[src/rtl/xadc_temp_monitor.sv]
// Temperature XADC conversion scheduler: periodic SOC pulses, EOC capture,
// power-of-two averaging and a hysteretic over-temperature flag.
module xadc_temp_monitor #(
    parameter int unsigned SOC_PERIOD = 100000,
    parameter int unsigned TIMEOUT    = 1024,
    parameter int unsigned AVG_LOG2   = 4,
    parameter logic [11:0] ALARM_HI   = 12'hB5F,
    parameter logic [11:0] ALARM_LO   = 12'hB0E
) (
    input  logic        Clk,
    input  logic        Rst,
    input  logic        Enable,
    output logic        AdcSoc,
    input  logic        AdcEoc,
    input  logic [11:0] AdcData,
    output logic [11:0] TempAvg,
    output logic        TempValid,
    output logic        OverTemp,
    output logic        Timeout
);

    localparam int unsigned PER_W = (SOC_PERIOD > 1) ? $clog2(SOC_PERIOD) : 1;
    localparam int unsigned TO_W  = $clog2(TIMEOUT + 1);
    localparam int unsigned ACC_W = 12 + AVG_LOG2;
    localparam int unsigned CNT_W = (AVG_LOG2 > 0) ? AVG_LOG2 : 1;

    localparam logic [PER_W-1:0] PER_LAST = PER_W'(SOC_PERIOD - 1);
    localparam logic [TO_W-1:0]  TO_LAST  = TO_W'(TIMEOUT - 1);
    localparam logic [CNT_W-1:0] SMP_LAST = CNT_W'((2 ** AVG_LOG2) - 1);

    typedef enum logic [2:0] {
        S_IDLE,
        S_WAIT_TICK,
        S_SOC,
        S_WAIT_EOC,
        S_CAPTURE
    } state_t;

    state_t             r_state;
    state_t             w_next;
    logic [PER_W-1:0]   r_per_cnt;
    logic               r_tick;
    logic [TO_W-1:0]    r_to_cnt;
    logic [ACC_W-1:0]   r_acc;
    logic [CNT_W-1:0]   r_smp_cnt;
    logic [11:0]        r_temp_avg;
    logic               r_temp_valid;
    logic               r_over_temp;
    logic               r_timeout;

    logic [ACC_W-1:0]   w_sum;
    logic [11:0]        w_avg;
    logic               w_to_hit;
    logic               w_publish;

    assign w_sum     = r_acc + ACC_W'(AdcData);
    assign w_avg     = 12'(w_sum >> AVG_LOG2);
    assign w_to_hit  = (r_state == S_WAIT_EOC) && !AdcEoc && (r_to_cnt == TO_LAST);
    assign w_publish = (r_state == S_CAPTURE) && (r_smp_cnt == SMP_LAST);

    assign TempAvg   = r_temp_avg;
    assign TempValid = r_temp_valid;
    assign OverTemp  = r_over_temp;
    assign Timeout   = r_timeout;

    always_ff @(posedge Clk or posedge Rst) begin
        if (Rst) begin
            r_state <= S_IDLE;
        end else begin
            r_state <= w_next;
        end
    end

    always_comb begin
        w_next = r_state;
        AdcSoc = 1'b0;
        case (r_state)
            S_IDLE: begin
                if (Enable) begin
                    w_next = S_WAIT_TICK;
                end
            end
            S_WAIT_TICK: begin
                if (!Enable) begin
                    w_next = S_IDLE;
                end else if (r_tick) begin
                    w_next = S_SOC;
                end
            end
            S_SOC: begin
                AdcSoc = 1'b1;
                w_next = S_WAIT_EOC;
            end
            S_WAIT_EOC: begin
                // EOC takes priority over the terminal timeout count
                if (AdcEoc) begin
                    w_next = S_CAPTURE;
                end else if (r_to_cnt == TO_LAST) begin
                    w_next = Enable ? S_WAIT_TICK : S_IDLE;
                end
            end
            S_CAPTURE: begin
                w_next = Enable ? S_WAIT_TICK : S_IDLE;
            end
            default: begin
                w_next = S_IDLE;
            end
        endcase
    end

    // Tick is registered so the first SOC lands SOC_PERIOD+1 cycles after enable
    always_ff @(posedge Clk or posedge Rst) begin
        if (Rst) begin
            r_per_cnt <= '0;
            r_tick    <= 1'b0;
        end else if (r_state == S_IDLE) begin
            r_per_cnt <= '0;
            r_tick    <= 1'b0;
        end else if (!Enable) begin
            r_tick    <= 1'b0;
        end else begin
            r_tick    <= (r_per_cnt == PER_LAST);
            r_per_cnt <= (r_per_cnt == PER_LAST) ? '0 : r_per_cnt + 1'b1;
        end
    end

    always_ff @(posedge Clk or posedge Rst) begin
        if (Rst) begin
            r_to_cnt <= '0;
        end else if (r_state == S_SOC) begin
            r_to_cnt <= '0;
        end else if ((r_state == S_WAIT_EOC) && (r_to_cnt != TO_LAST)) begin
            r_to_cnt <= r_to_cnt + 1'b1;
        end
    end

    always_ff @(posedge Clk or posedge Rst) begin
        if (Rst) begin
            r_timeout <= 1'b0;
        end else if (w_to_hit) begin
            r_timeout <= 1'b1;
        end
    end

    always_ff @(posedge Clk or posedge Rst) begin
        if (Rst) begin
            r_acc        <= '0;
            r_smp_cnt    <= '0;
            r_temp_avg   <= '0;
            r_temp_valid <= 1'b0;
            r_over_temp  <= 1'b0;
        end else begin
            r_temp_valid <= 1'b0;
            if (r_state == S_IDLE) begin
                r_acc     <= '0;
                r_smp_cnt <= '0;
            end else if (w_publish) begin
                r_acc        <= '0;
                r_smp_cnt    <= '0;
                r_temp_avg   <= w_avg;
                r_temp_valid <= 1'b1;
                if (w_avg >= ALARM_HI) begin
                    r_over_temp <= 1'b1;
                end else if (w_avg <= ALARM_LO) begin
                    r_over_temp <= 1'b0;
                end
            end else if (r_state == S_CAPTURE) begin
                r_acc     <= w_sum;
                r_smp_cnt <= r_smp_cnt + 1'b1;
            end
        end
    end

endmodule

[config.mk]
export PLATFORM = asap7
export DESIGN_NAME = xadc_temp_monitor
export DESIGN_NICKNAME = d
export VERILOG_FILES = /design/src/rtl/xadc_temp_monitor.sv
export SDC_FILE = /design/constraint.sdc
export NUM_CORES = 1
export LEC_CHECK = 0
export BUFFER_PORTS_ARGS = -buffer_cell BUFx2_ASAP7_75t_R
export CAP_MARGIN = 25
export CORE_MARGIN = 1
export CORE_UTILIZATION = 66
export CORNER = BC
export DETAILED_ROUTE_END_ITERATION = 6
export MAX_ROUTING_LAYER = M5
export PLACE_DENSITY_LB_ADDON = 0.12
export SYNTH_ARGS = -nofsm -noshare
export SYNTH_HDL_FRONTEND = slang
export SYNTH_SLANG_ARGS = --single-unit
export TNS_END_PERCENT = 100
[constraint.sdc]
# times in ps, capacitances in fF
create_clock -name Clk -period 837 [get_ports Clk]
set_input_delay 0 -clock Clk [delete_from_list [all_inputs] [get_ports Clk]]
set_output_delay 0 -clock Clk [all_outputs]
set_load 5 [all_outputs]
[Word level (Yosys, flattened, before mapping)]
Index checks and enable logic that the tools add are counted.
Cells by class
  order comparisons: 2
  equal/unequal tests: 11
  add/subtract/negate cells: 4
  mux-type cells: 25
  bitwise logic cells: 1
  reduce and logical (&&, ||, !) cells: 13
Operator list (number)
  $mux W17: 3
  $mux W16: 3
  $mux W11: 2
  $add A17 B1 Y17 const B: 1
  $eq A17 B17 Y1 const B: 1
  $add A16 B12 Y16: 1
  $mux W3: 5
  $pmux W3 S5: 1
  $ge A12 B12 Y1 const B: 1
  $le A12 B12 Y1 const B: 1
  $mux W4: 3
  $add A11 B1 Y11 const B: 1
  $eq A11 B10 Y1 const B: 1
  $ne A11 B10 Y1 const B: 1
  $mux W1: 8
  $eq A3 B2 Y1 const B: 2
  $ne A3 B3 Y1 const B: 2
  $reduce_and A3 Y1: 2
  $reduce_bool A2 Y1: 3
  $add A4 B1 Y4 const B: 1
  $eq A4 B4 Y1 const B: 1
  $logic_and A1 B1 Y1: 4
  $eq A3 B1 Y1 const B: 1
  $eq A3 B3 Y1 const B: 1
  6 further kinds: 6
Word-level totals
  flip-flop bits (word level): 67
  word-level logic and storage cells: 66
  output and inout bits: 16

[Longest topological paths before layout]
Gate-level depths: netlist of run 1.
  depth after elaboration: 4
  depth in mapped cells: 13
  mapped depth without buffers: 13

[Worst setup path before layout of run 1]
No wires, ideal clock.
  path type: reg-to-reg
  from: register r_acc[0]
  to: register r_over_temp (netlist: OverTemp)
  stages on the path, launching flop included: 14
  period minus slack after synthesis: 308.9 ps
  path slack: 528.1 ps
  buffers on the path: 0
  setup time: 15.3 ps
  data arrival time: 293.7 ps
  path through: DFFASRHQNx1 > INVx1 > AND2x2 > FAx1 > INVx1 > OA211x2 > OA31x2 > AO211x2 > AO222x2 > AND2x4 > XNOR2x1 > OR4x1 > OA211x2 > AOI211x1
Between the ends
  longest elaborated chain between the ends: 4
Ends and longest elaborated chain
  from (decl): line 44  | logic [ACC_W-1:0] r_acc;
  from (signal assigned): line 168  | r_acc <= w_sum;
  $add A16 B12 Y16 (*): line 56  | assign w_sum = r_acc + ACC_W'(AdcData);
  $ge A12 B12 Y1 / $le A12 B12 Y1 (equally long branches): line 162, 164
  $reduce_bool A2 Y1 (no line)
  $reduce_and A3 Y1 (no line)
  to (signal assigned): line 151  | r_over_temp <= 1'b0;
  to (signal assigned): line 163  | r_over_temp <= 1'b1;
  to (signal assigned): line 165  | r_over_temp <= 1'b0;
  to (decl): line 48  | logic r_over_temp;
Every way passes the cells marked *; elsewhere a longest branch is shown, timed or not.
A chain may end at the register's enable or synchronous reset.

[Worst setup path after layout of run 1]
Ends and elaborated chain as after synthesis.

==> results of run 1 <==
[routing by layer]
metal / wire [um] / track usage / vias up
M1: - / - / 1577
M2: 359 / 0.213 / 2309
M3: 561 / 0.215 / 255
M4: 93 / 0.0269 / 37
M5: 25 / 0.0241 / 0
M6: 0 / - / 0
M7: 0 / - / -
[through the flow]
step | setup WS [ps] | cell area [um2]
6_report | 509 | 69.0
5_1_grt | 501 | 69.0
4_1_cts | 511 | 68.7
3_5_place_dp | 516 | 66.1
3_3_place_gp | 522 | 66.1
2_1_floorplan | 528 | 62.6
[Yosys cell counts, types with 2 or more instances]
library cell  instances  area, um2
OR3x1                20       1.75
AO21x1               27       2.36
AOI21x1               3      0.350
INVx1                51       2.23
NOR2x1               15       1.31
OAI22x1              12       1.75
OR5x1                 7      0.816
OA21x2               19       1.94
AO32x1                2      0.233
OA31x2                2      0.437
OAI21x1              16       1.87
AND3x1               18       1.57
INVx2                 2      0.117
OR2x4                 2      0.233
AND2x2               29       2.54
OA211x2               7      0.816
MAJx2                 4      0.525
XOR2x2               15       2.41
OR4x1                 7      0.714
XNOR2x2              15       2.41
AO221x1               2      0.292
OR2x2                13       1.14
DFFASRHQNx1          67       25.4
NAND2x1              29       2.54
AND4x1                4      0.408
BUFx2                10      0.729
XNOR2x1               3      0.525
AO22x1                2      0.262
[cells by family after synthesis]
logic type / Yosys count / share of synthesized area
AOI/OAI and AO/OA: 100 / 0.198
DFF: 67 / 0.425
buffers and inverters: 63 / 0.0515
xor gates and xnor gates: 33 / 0.0894
other: 1 / 0.000733
and+or+nand+nor: 146 / 0.223
adders and majority gates: 5 / 0.0122
[where the power goes]
part	leakage [uW]	internal, uW	switching (uW)	total [uW]
clock network	0.00104	27.9	49.2	77.2
registers	0.00684	81.3	9.04	90.4
logic	0.0278	30.5	42.5	73.1
[final cells by class]
type | count | share of cell area
Sequential cell | 67 | 0.368
Tap cell | 68 | 0.0287
Tie cell | 67 | 0.0425
Timing Repair Buffer | 51 | 0.0539
Clock buffer | 10 | 0.0129
Multi-Input combinational cell | 284 | 0.452
Clock inverter | 6 | 0.00803
Inverter | 53 | 0.0342
[layout by cell type (no fill, tap or decap), types with 2 or more instances in the layout]
cell and count:
INVx2 3, AND3x1 18, OR2x4 2, XNOR2x1 3
INVx3 2, DFFASRHQNx1 67, OA211x2 7, OAI22x1 12
XNOR2x2 15, MAJx2 4, AND4x1 4, AO21x1 27
BUFx2 60, INVx5 4, OA31x2 2, OR2x2 13
INVx1 50, AO32x1 2, AO22x1 2, TIEHIx1 67
NAND2x1 29, XOR2x2 15, NOR2x1 15, AOI21x1 3
AO221x1 2, OR3x1 20, OR5x1 7, OAI21x1 16
OA21x2 19, OR4x1 7, AND2x2 29
[flip-flops by register name, indices dropped and copies added (netlist names)]
signal     cells
r_acc         16
Timeout        1
TempAvg       12
OverTemp       1
r_per_cnt     17
r_to_cnt      11
r_smp_cnt      4
r_state        3
r_tick         1
TempValid      1
[path summary, 6_finish.rpt]
kind	start	to	slack, ps	depth (start not counted)
min in group Clk	AdcData[1]	r_acc[1]	3	5
hold reg to reg	r_smp_cnt[3]	r_smp_cnt[3]	41	1
setup / recovery	r_acc[0]	OverTemp	509	13
max in group asynchronous	Rst	TempAvg[6]	788	2
setup reg to reg	r_acc[0]	OverTemp	509	13
hold / removal	Rst	r_to_cnt[8]	-8	2
[worst max-delay path, cell delays in order, from the launching register on]
cell and delay, ps:
DFFASRHQNx1 47, INVx1 13, AND2x2 20, FAx1 28, INVx1 9, OA211x2 32
OA31x2 19, AO211x2 18, AO222x2 30, AND2x4 15, XNOR2x1 18, OR4x1 27
OA211x2 27, AOI211x1 10
==> impl_metrics.csv, run 1 <==
group,metric,value,unit
clock_tree,cts-root-buf,"BUFx2",
setup_path,path_max_fanout,3,
pwr,power_density,3490,nW/um2
timing,setup_viol,0,
route,vias,4178,
synth,syn-instance-count,415,
floorplan,die_w,11.5,um
grt,grt_pass1_wl,1750,um
route,drtIter0Drc,115,
timing,slew_headroom,0.270,
timing,drv_slew,0,
clock_tree,cts.clk_slew.worst_paths,29,ps
pwr,power,241,uW
setup_path,crit_type,"reg2reg",
timing,rsz0062_at_grt,"no",
run_status,outcome,"complete, but fails checks",
timing,period_minus_slack,328,ps
clock_tree,cts_made_buffers,9,
grt,track_usage,0.129,
layout,diodes,0,
timing,fin_crit_sh,0.392,
synth,yosysWarnings,1,
layout,drive_gt1_frac,0.338,
synth,synth_area_per_cell,0.144,um2
layout,fin_util,0.796,
floorplan,die_h,11.5,um
floorplan,coreArea,86.8,um2
setup_path,start_kind,"flip-flop",
placement,io_buffers,31,
route,antenna_left,0,
timing,whs,-7.53,ps
worst_hold_path,worstHoldPathType,"in2async",
layout,fin_cells,606,
clock_tree,insertion_delay,48,ps
clock_tree,cts_setup_buffers,0,
run,maxCapViolCount,0,
layout,multiInputGateArea,31.2,um2
route,post_drt_wl_per_cell,1.72,um
synth,ys_seq_elements,67,
synth,yosysSeqAreaShare,0.425,
clock_tree,clkSinkCount,67,
grt,grt_max_degree,68,
pwr,leakage,0.0357,uW
floorplan,ios,32,
timing,setup_tns,0,ps
route,routed_via_density,6.89,
placement,place_inst,570,
synth,synth_top_flop_cell,"DFFASRHQNx1",
timing,max_freq,3050,MHz
layout,syn2layout_area_growth,15.6,%
grt,grt_pass1_vias,4001,
clock_tree,ctsResizeCount,0,
clock_tree,cts_hold_buf,16,
clock_tree,htree_num_levels,3,
clock_tree,clk_path_buf_depth,2,
timing,tightestPinTransition,234,ps
placement,place_hpwl,754,um
route,drcViolationCount,0,
route,drtPass1Iterations,4,
floorplan,rows,34,
timing,skew,5.09,ps
timing,final_hold_viol_count,18,
run_status,failed_checks,"negative hold slack",
pwr,irDropWorstVdd,1.37,mV
setup_path,required,871,ps
layout,final-seq-area,25.4,um2
grt,grt_overflow,0,
layout,fin_nets,550,
route,postRouteWirelength,1040,um
setup_path,arrival,362,ps
floorplan,die_area,133,um2
synth,syn_area,59.7,um2
placement,place_congestion,0.625,
clock_tree,tritoncts,"built",
setup_path,critPathCaptureType,"flip-flop",
floorplan,start_util,0.688,
synth,ys_async_sr_fraction,1.00,
layout,num-fill-cells,417,
synth,ys_types,40,
Note: power is estimated with default switching activity, not from simulation.
==> inputs of run 2 (changes only) <==
Settings changed: ABC_AREA from default to 1, CORE_UTILIZATION 66 to 55.
Clock period 837 ps to 270 ps, I/O delays scaled along.
==> impl_metrics.csv, run 2 <==
group,metric,value,unit
grt,grt_max_degree,68,
clock_tree,cts_made_buffers,9,
setup_path,required,303,ps
pwr,irDropWorstVdd,6.37,mV
layout,diodes,0,
floorplan,coreArea,118,um2
timing,rsz0062_at_grt,"no",
synth,yosysTopAreaCell,"DFFASRHQNx1",
timing,setup_tns,0,ps
timing,slew_headroom,0.769,
setup_path,start_kind,"flip-flop",
route,post_drt_wl_per_cell,1.54,um
timing,tightestPinTransition,74.0,ps
placement,place_hpwl,854,um
route,antenna_left,0,
pwr,power_density,15700,nW/um2
floorplan,die_h,13.0,um
synth,ys_seq_elements,67,
clock_tree,cts_hold_buf,16,
clock_tree,htree_num_levels,3,
layout,drive_gt1_frac,0.228,
layout,syn2layout_area_growth,16.2,%
grt,grt_pass1_wl,1910,um
clock_tree,cts_setup_buffers,0,
route,vias,4565,
setup_path,critPathCaptureType,"flip-flop",
synth,synth_top_flop_cell,"DFFASRHQNx1",
clock_tree,clkSinkCount,67,
clock_tree,clk_path_buf_depth,2,
setup_path,arrival,293,ps
synth,synth.top_cell.area_share,0.383,
layout,final_common_cell,"INVx1",
floorplan,die_area,168,um2
synth,ys_types,34,
clock_tree,cts-root-buf,"BUFx4",
synth,yosysSeqAreaShare,0.383,
synth,yosysWarnings,1,
grt,grt_pass1_vias,4374,
timing,drv_slew,0,
clock_tree,insertion_delay,46,ps
synth,synth_area_per_cell,0.128,um2
timing,period_minus_slack,260,ps
worst_hold_path,worstHoldPathType,"in2reg",
layout,fin_nets,660,
timing,setup_viol,0,
floorplan,ios,32,
synth,synth_area_leaders,"DFFASRHQNx1 (38%), NAND2x1 (7.8%), NOR2x1 (7.0%), INVx1 (6.9%), OAI21x1 (5.6%)",
run,maxCapViolCount,0,
synth,syn-instance-count,517,
pwr,leakage,0.0403,uW
timing,final_hold_viol_count,0,
synth,syn_area,66.3,um2
timing,skew,3.50,ps
grt,track_usage,0.114,
floorplan,rows,40,
floorplan,die_w,13.0,um
route,drtIter0Drc,40,
timing,fin_crit_sh,0.963,
synth,ys_async_sr_fraction,1.00,
setup_path,path_max_fanout,9,
timing,final.setup.worst_slack,9.98,ps
synth,synth_most_common_cell,"INVx1",
layout,num-fill-cells,637,
run_status,outcome,"completed",
layout,largest_reg_flops,17,
route,drcViolationCount,0,
synth,netlist_top_cells_count,"INVx1 (105), DFFASRHQNx1 (67), NAND2x1 (59), NOR2x1 (53), OAI21x1 (32)",
floorplan,start_util,0.562,
clock_tree,ctsResizeCount,0,
grt,grt_overflow,0,
clock_tree,cts.clk_slew.worst_paths,17,ps
route,routed_via_density,6.27,
route,wl_m4,76,um
clock_tree,tritoncts,"built",
layout,final_cell_mix,"INVx1 (104), DFFASRHQNx1 (67), TIEHIx1 (67)",
route,wl_m3,605,um
placement,place_worst_setup_slack,12.2,ps
route,postRouteWirelength,1120,um
route,wl_m2,414,um
route,drtPass1Iterations,3,
timing,max_freq,3850,MHz
placement,io_buffers,31,
layout,largest_register,"r_per_cnt",
setup_path,crit_type,"reg2reg",
placement,place_congestion,0.564,
-- run 2: cell types whose count changed after synthesis, sizes merged, moves of 18 or more --
cell	delta
AOI21	+23
INV	+54
NAND2	+33
NOR2	+43
OR3	-18
-- run 2: stage by stage --
| stage | std cells | total power, uW | hold slack [ps] | utilization | instance area (um2) |
|---|---|---|---|---|---|
| floorplan | 583 | 867 | -0.110 | - | 69.1 |
| global placement | 693 | 924 | 13.5 | 0.625 | 73.7 |
| detailed placement | 693 | 931 | 13.6 | 0.625 | 73.7 |
| CTS | 725 | 1210 | 1.96 | 0.650 | 76.5 |
| global route | 728 | 1250 | 2.20 | 0.654 | 77.0 |
| finish | 728 | 1210 | 3.44 | 0.654 | 77.0 |
-- run 2: final cells by class --
cell class	instances	area, um2	share of cell area
repair buffers	59	4.74	0.0615
well taps	80	2.33	0.0303
clock buffers	15	1.62	0.0210
flip-flops and latches	67	25.4	0.330
inverters	107	4.72	0.0614
tie cells	67	2.93	0.0381
multi-input cells	332	35.2	0.457
clock inverters	1	0.0729	0.000947
-- run 2: worst paths after layout --
path	from	endpoint	slack [ps]	cells after the start
max	r_to_cnt[1]	r_to_cnt[5]	10	12
min	AdcData[0]	r_acc[0]	3	5
max reg2reg	r_to_cnt[1]	r_to_cnt[5]	10	12
min reg2reg	r_to_cnt[8]	r_to_cnt[8]	40	1
max in group asynchronous	Rst	r_per_cnt[15]	213	7
min in group asynchronous	Rst	TempAvg[6]	4	6
-- run 2: routing by layer --
metal	up-vias	track usage	part of all wire
M4	33	0.0187	0.068
M2	2532	0.188	0.37
M7	-	-	0
M5	0	0.0232	0.022
M6	0	-	0
M3	179	0.192	0.54
M1	1821	-	-
-- run 2: kinds of logic (layout without fill, tap and decap cells) --
group	count (synthesis)	after routing	share of synthesized area
buffers and inverters	117	182	0.0849
other	1	67	0.000660
flip-flops	67	67	0.383
AND/OR/NAND/NOR	184	184	0.259
XOR/XNOR	30	30	0.0726
AO/OA/AOI/OAI	116	116	0.194
adder cells (fa/ha/maj)	2	2	0.00506
-- run 2: worst max-delay path, stage by stage, from the launching register on --
cell and delay [ps]:
DFFASRHQNx1 55, NOR2x2 13, INVx2 9, OR4x2 36, NOR2x2 13, AND3x4 23
NAND2x2 10, NOR2x2 12, NAND2x2 12, NAND2x2 20, AND2x2 23, NAND2x1 8
NAND2x1 10
-- run 2: power breakdown --
part           internal, uW  switching [uW]  leakage, uW
registers               300            47.3      0.00688
logic                   232             355       0.0322
clock network           141             130      0.00129
==> inputs of run 3 (changes only) <==
Settings changed: RECOVER_POWER from default to 100.
==> impl_metrics.csv, run 3 (synthesized netlist as in run 2, its figures left out) <==
group,metric,value,unit
layout,multiInputGateArea,35.2,um2
grt,grt_overflow,0,
clock_tree,insertion_delay,46,ps
placement,place_congestion,0.564,
pwr,p_sw,533,uW
layout,diodes,0,
clock_tree,tritoncts,"built",
clock_tree,cts-root-buf,"BUFx4",
grt,grt_max_degree,68,
clock_tree,cts_made_buffers,9,
setup_path,required,303,ps
timing,max_freq,3840,MHz
run_status,outcome,"completed",
layout,fin_cells,728,
pwr,p_int,672,uW
grt,grt_pass1_vias,4374,
floorplan,start_util,0.562,
timing,skew,3.60,ps
worst_hold_path,min_path_cells,5,
clock_tree,clkSinkCount,67,
pwr,seq_power_share,0.288,
floorplan,ios,32,
timing,fin_crit_sh,0.963,
clock_tree,ctsResizeCount,0,
route,vias,4598,
timing,slew_headroom,0.404,
floorplan,die_w,13.0,um
floorplan,coreArea,118,um2
route,routed_via_density,6.32,
layout,drive_gt1_frac,0.228,
layout,largest_register,"r_per_cnt",
layout,fin_nets,660,
placement,io_buffers,31,
setup_path,crit_type,"reg2reg",
layout,num-fill-cells,639,
timing,whs,3.34,ps
setup_path,arrival,293,ps
pwr,p_clk_frac,0.225,
pwr,p_sw_frac,0.442,
pwr,irDropWorstVdd,6.36,mV
timing,tightestPinTransition,191,ps
layout,largest_reg_flops,17,
pwr,power_density,15700,nW/um2
setup_path,worst-r2r-cell-count,12,
floorplan,rows,40,
pwr,power,1200,uW
timing,setup_viol,0,
placement,place_inst,693,
layout,syn2layout_area_growth,15.8,%
route,drcViolationCount,0,
layout,final_cell_mix,"INVx1 (104), DFFASRHQNx1 (67), TIEHIx1 (67)",
timing,final_hold_viol_count,0,
pwr,leakage,0.0399,uW
setup_path,critPathCaptureType,"flip-flop",
pwr,power_frac_comb,0.486,
clock_tree,clk_path_buf_depth,2,
clock_tree,htree_num_levels,3,
setup_path,start_kind,"flip-flop",
timing,rsz0062_at_grt,"no",
timing,period_minus_slack,260,ps
run,maxCapViolCount,0,
worst_hold_path,worstHoldPathType,"in2reg",
layout,final_common_cell,"INVx1",
grt,track_usage,0.114,
timing,setup_tns,0,ps
route,antenna_left,0,
setup_path,path_max_fanout,9,
placement,place_hpwl,854,um
route,drtIter0Drc,41,
route,postRouteWirelength,1130,um
route,post_drt_wl_per_cell,1.55,um
floorplan,die_h,13.0,um
timing,drv_slew,0,
clock_tree,cts.clk_slew.worst_paths,17,ps
floorplan,die_area,168,um2
layout,final-seq-area,25.4,um2
grt,grt_pass1_wl,1910,um
route,drtPass1Iterations,3,
[run 3: worst paths after layout]
kind                        startpoint      endpoint  slack [ps]
min in group asynchronous          Rst    TempAvg[6]           7
min reg2reg                r_to_cnt[8]   r_to_cnt[8]          40
max in group asynchronous          Rst  r_per_cnt[7]         151
max                        r_to_cnt[1]   r_to_cnt[5]          10
max reg2reg                r_to_cnt[1]   r_to_cnt[5]          10
min                         AdcData[0]      r_acc[0]           3
[run 3: layout make-up]
| type | instances | area share |
|---|---|---|
| clock buffers | 15 | 0.0211 |
| clock inverters | 1 | 0.000950 |
| inverters | 107 | 0.0616 |
| multi-input cells | 332 | 0.459 |
| flip-flops and latches | 67 | 0.331 |
| well taps | 80 | 0.0304 |
| tie cells | 67 | 0.0382 |
| repair buffers | 59 | 0.0580 |
[run 3: per-layer routing]
metal / GRT usage / wire, um / vias up
M2: 0.188 / 418 / 2567
M6: - / 0 / 0
M1: - / - / 1821
M7: - / 0 / -
M3: 0.192 / 613 / 177
M4: 0.0187 / 69 / 33
M5: 0.0232 / 25 / 0
[run 3: metrics by stage]
| stage | utilization | cell area, um2 | setup slack, ps |
|---|---|---|---|
| 2_1_floorplan | - | 69.1 | 24.8 |
| 3_3_place_gp | 0.625 | 73.7 | 16.8 |
| 5_1_grt | 0.651 | 76.7 | 0.961 |
| 6_report | 0.651 | 76.7 | 9.87 |
| 4_1_cts | 0.650 | 76.5 | 10.5 |
| 3_5_place_dp | 0.625 | 73.7 | 12.2 |
[run 3: power by group through the flow]
stage                     registers [uW]  clock network, uW  logic, uW
after global placement               353                  0        571
final                                348                271        586
after CTS                            348                273        586
after global routing                 351                284        615
after detailed placement             354                  0        577
after floorplan                      356                  0        511
[run 3: worst max-delay path, stage by stage (launching register included)]
cell and delay (ps):
DFFASRHQNx1 55, NOR2x2 13, INVx2 9, OR4x2 36, NOR2x2 13, AND3x4 23, NAND2x2 10, NOR2x2 12
NAND2x2 12, NAND2x2 20, AND2x2 23, NAND2x1 8, NAND2x1 10
[run 3: what timing repair did]
item	in CTS	in global routing
setup buffers	0	0
hold buffers	16	2
hold endpoints to repair	35	11
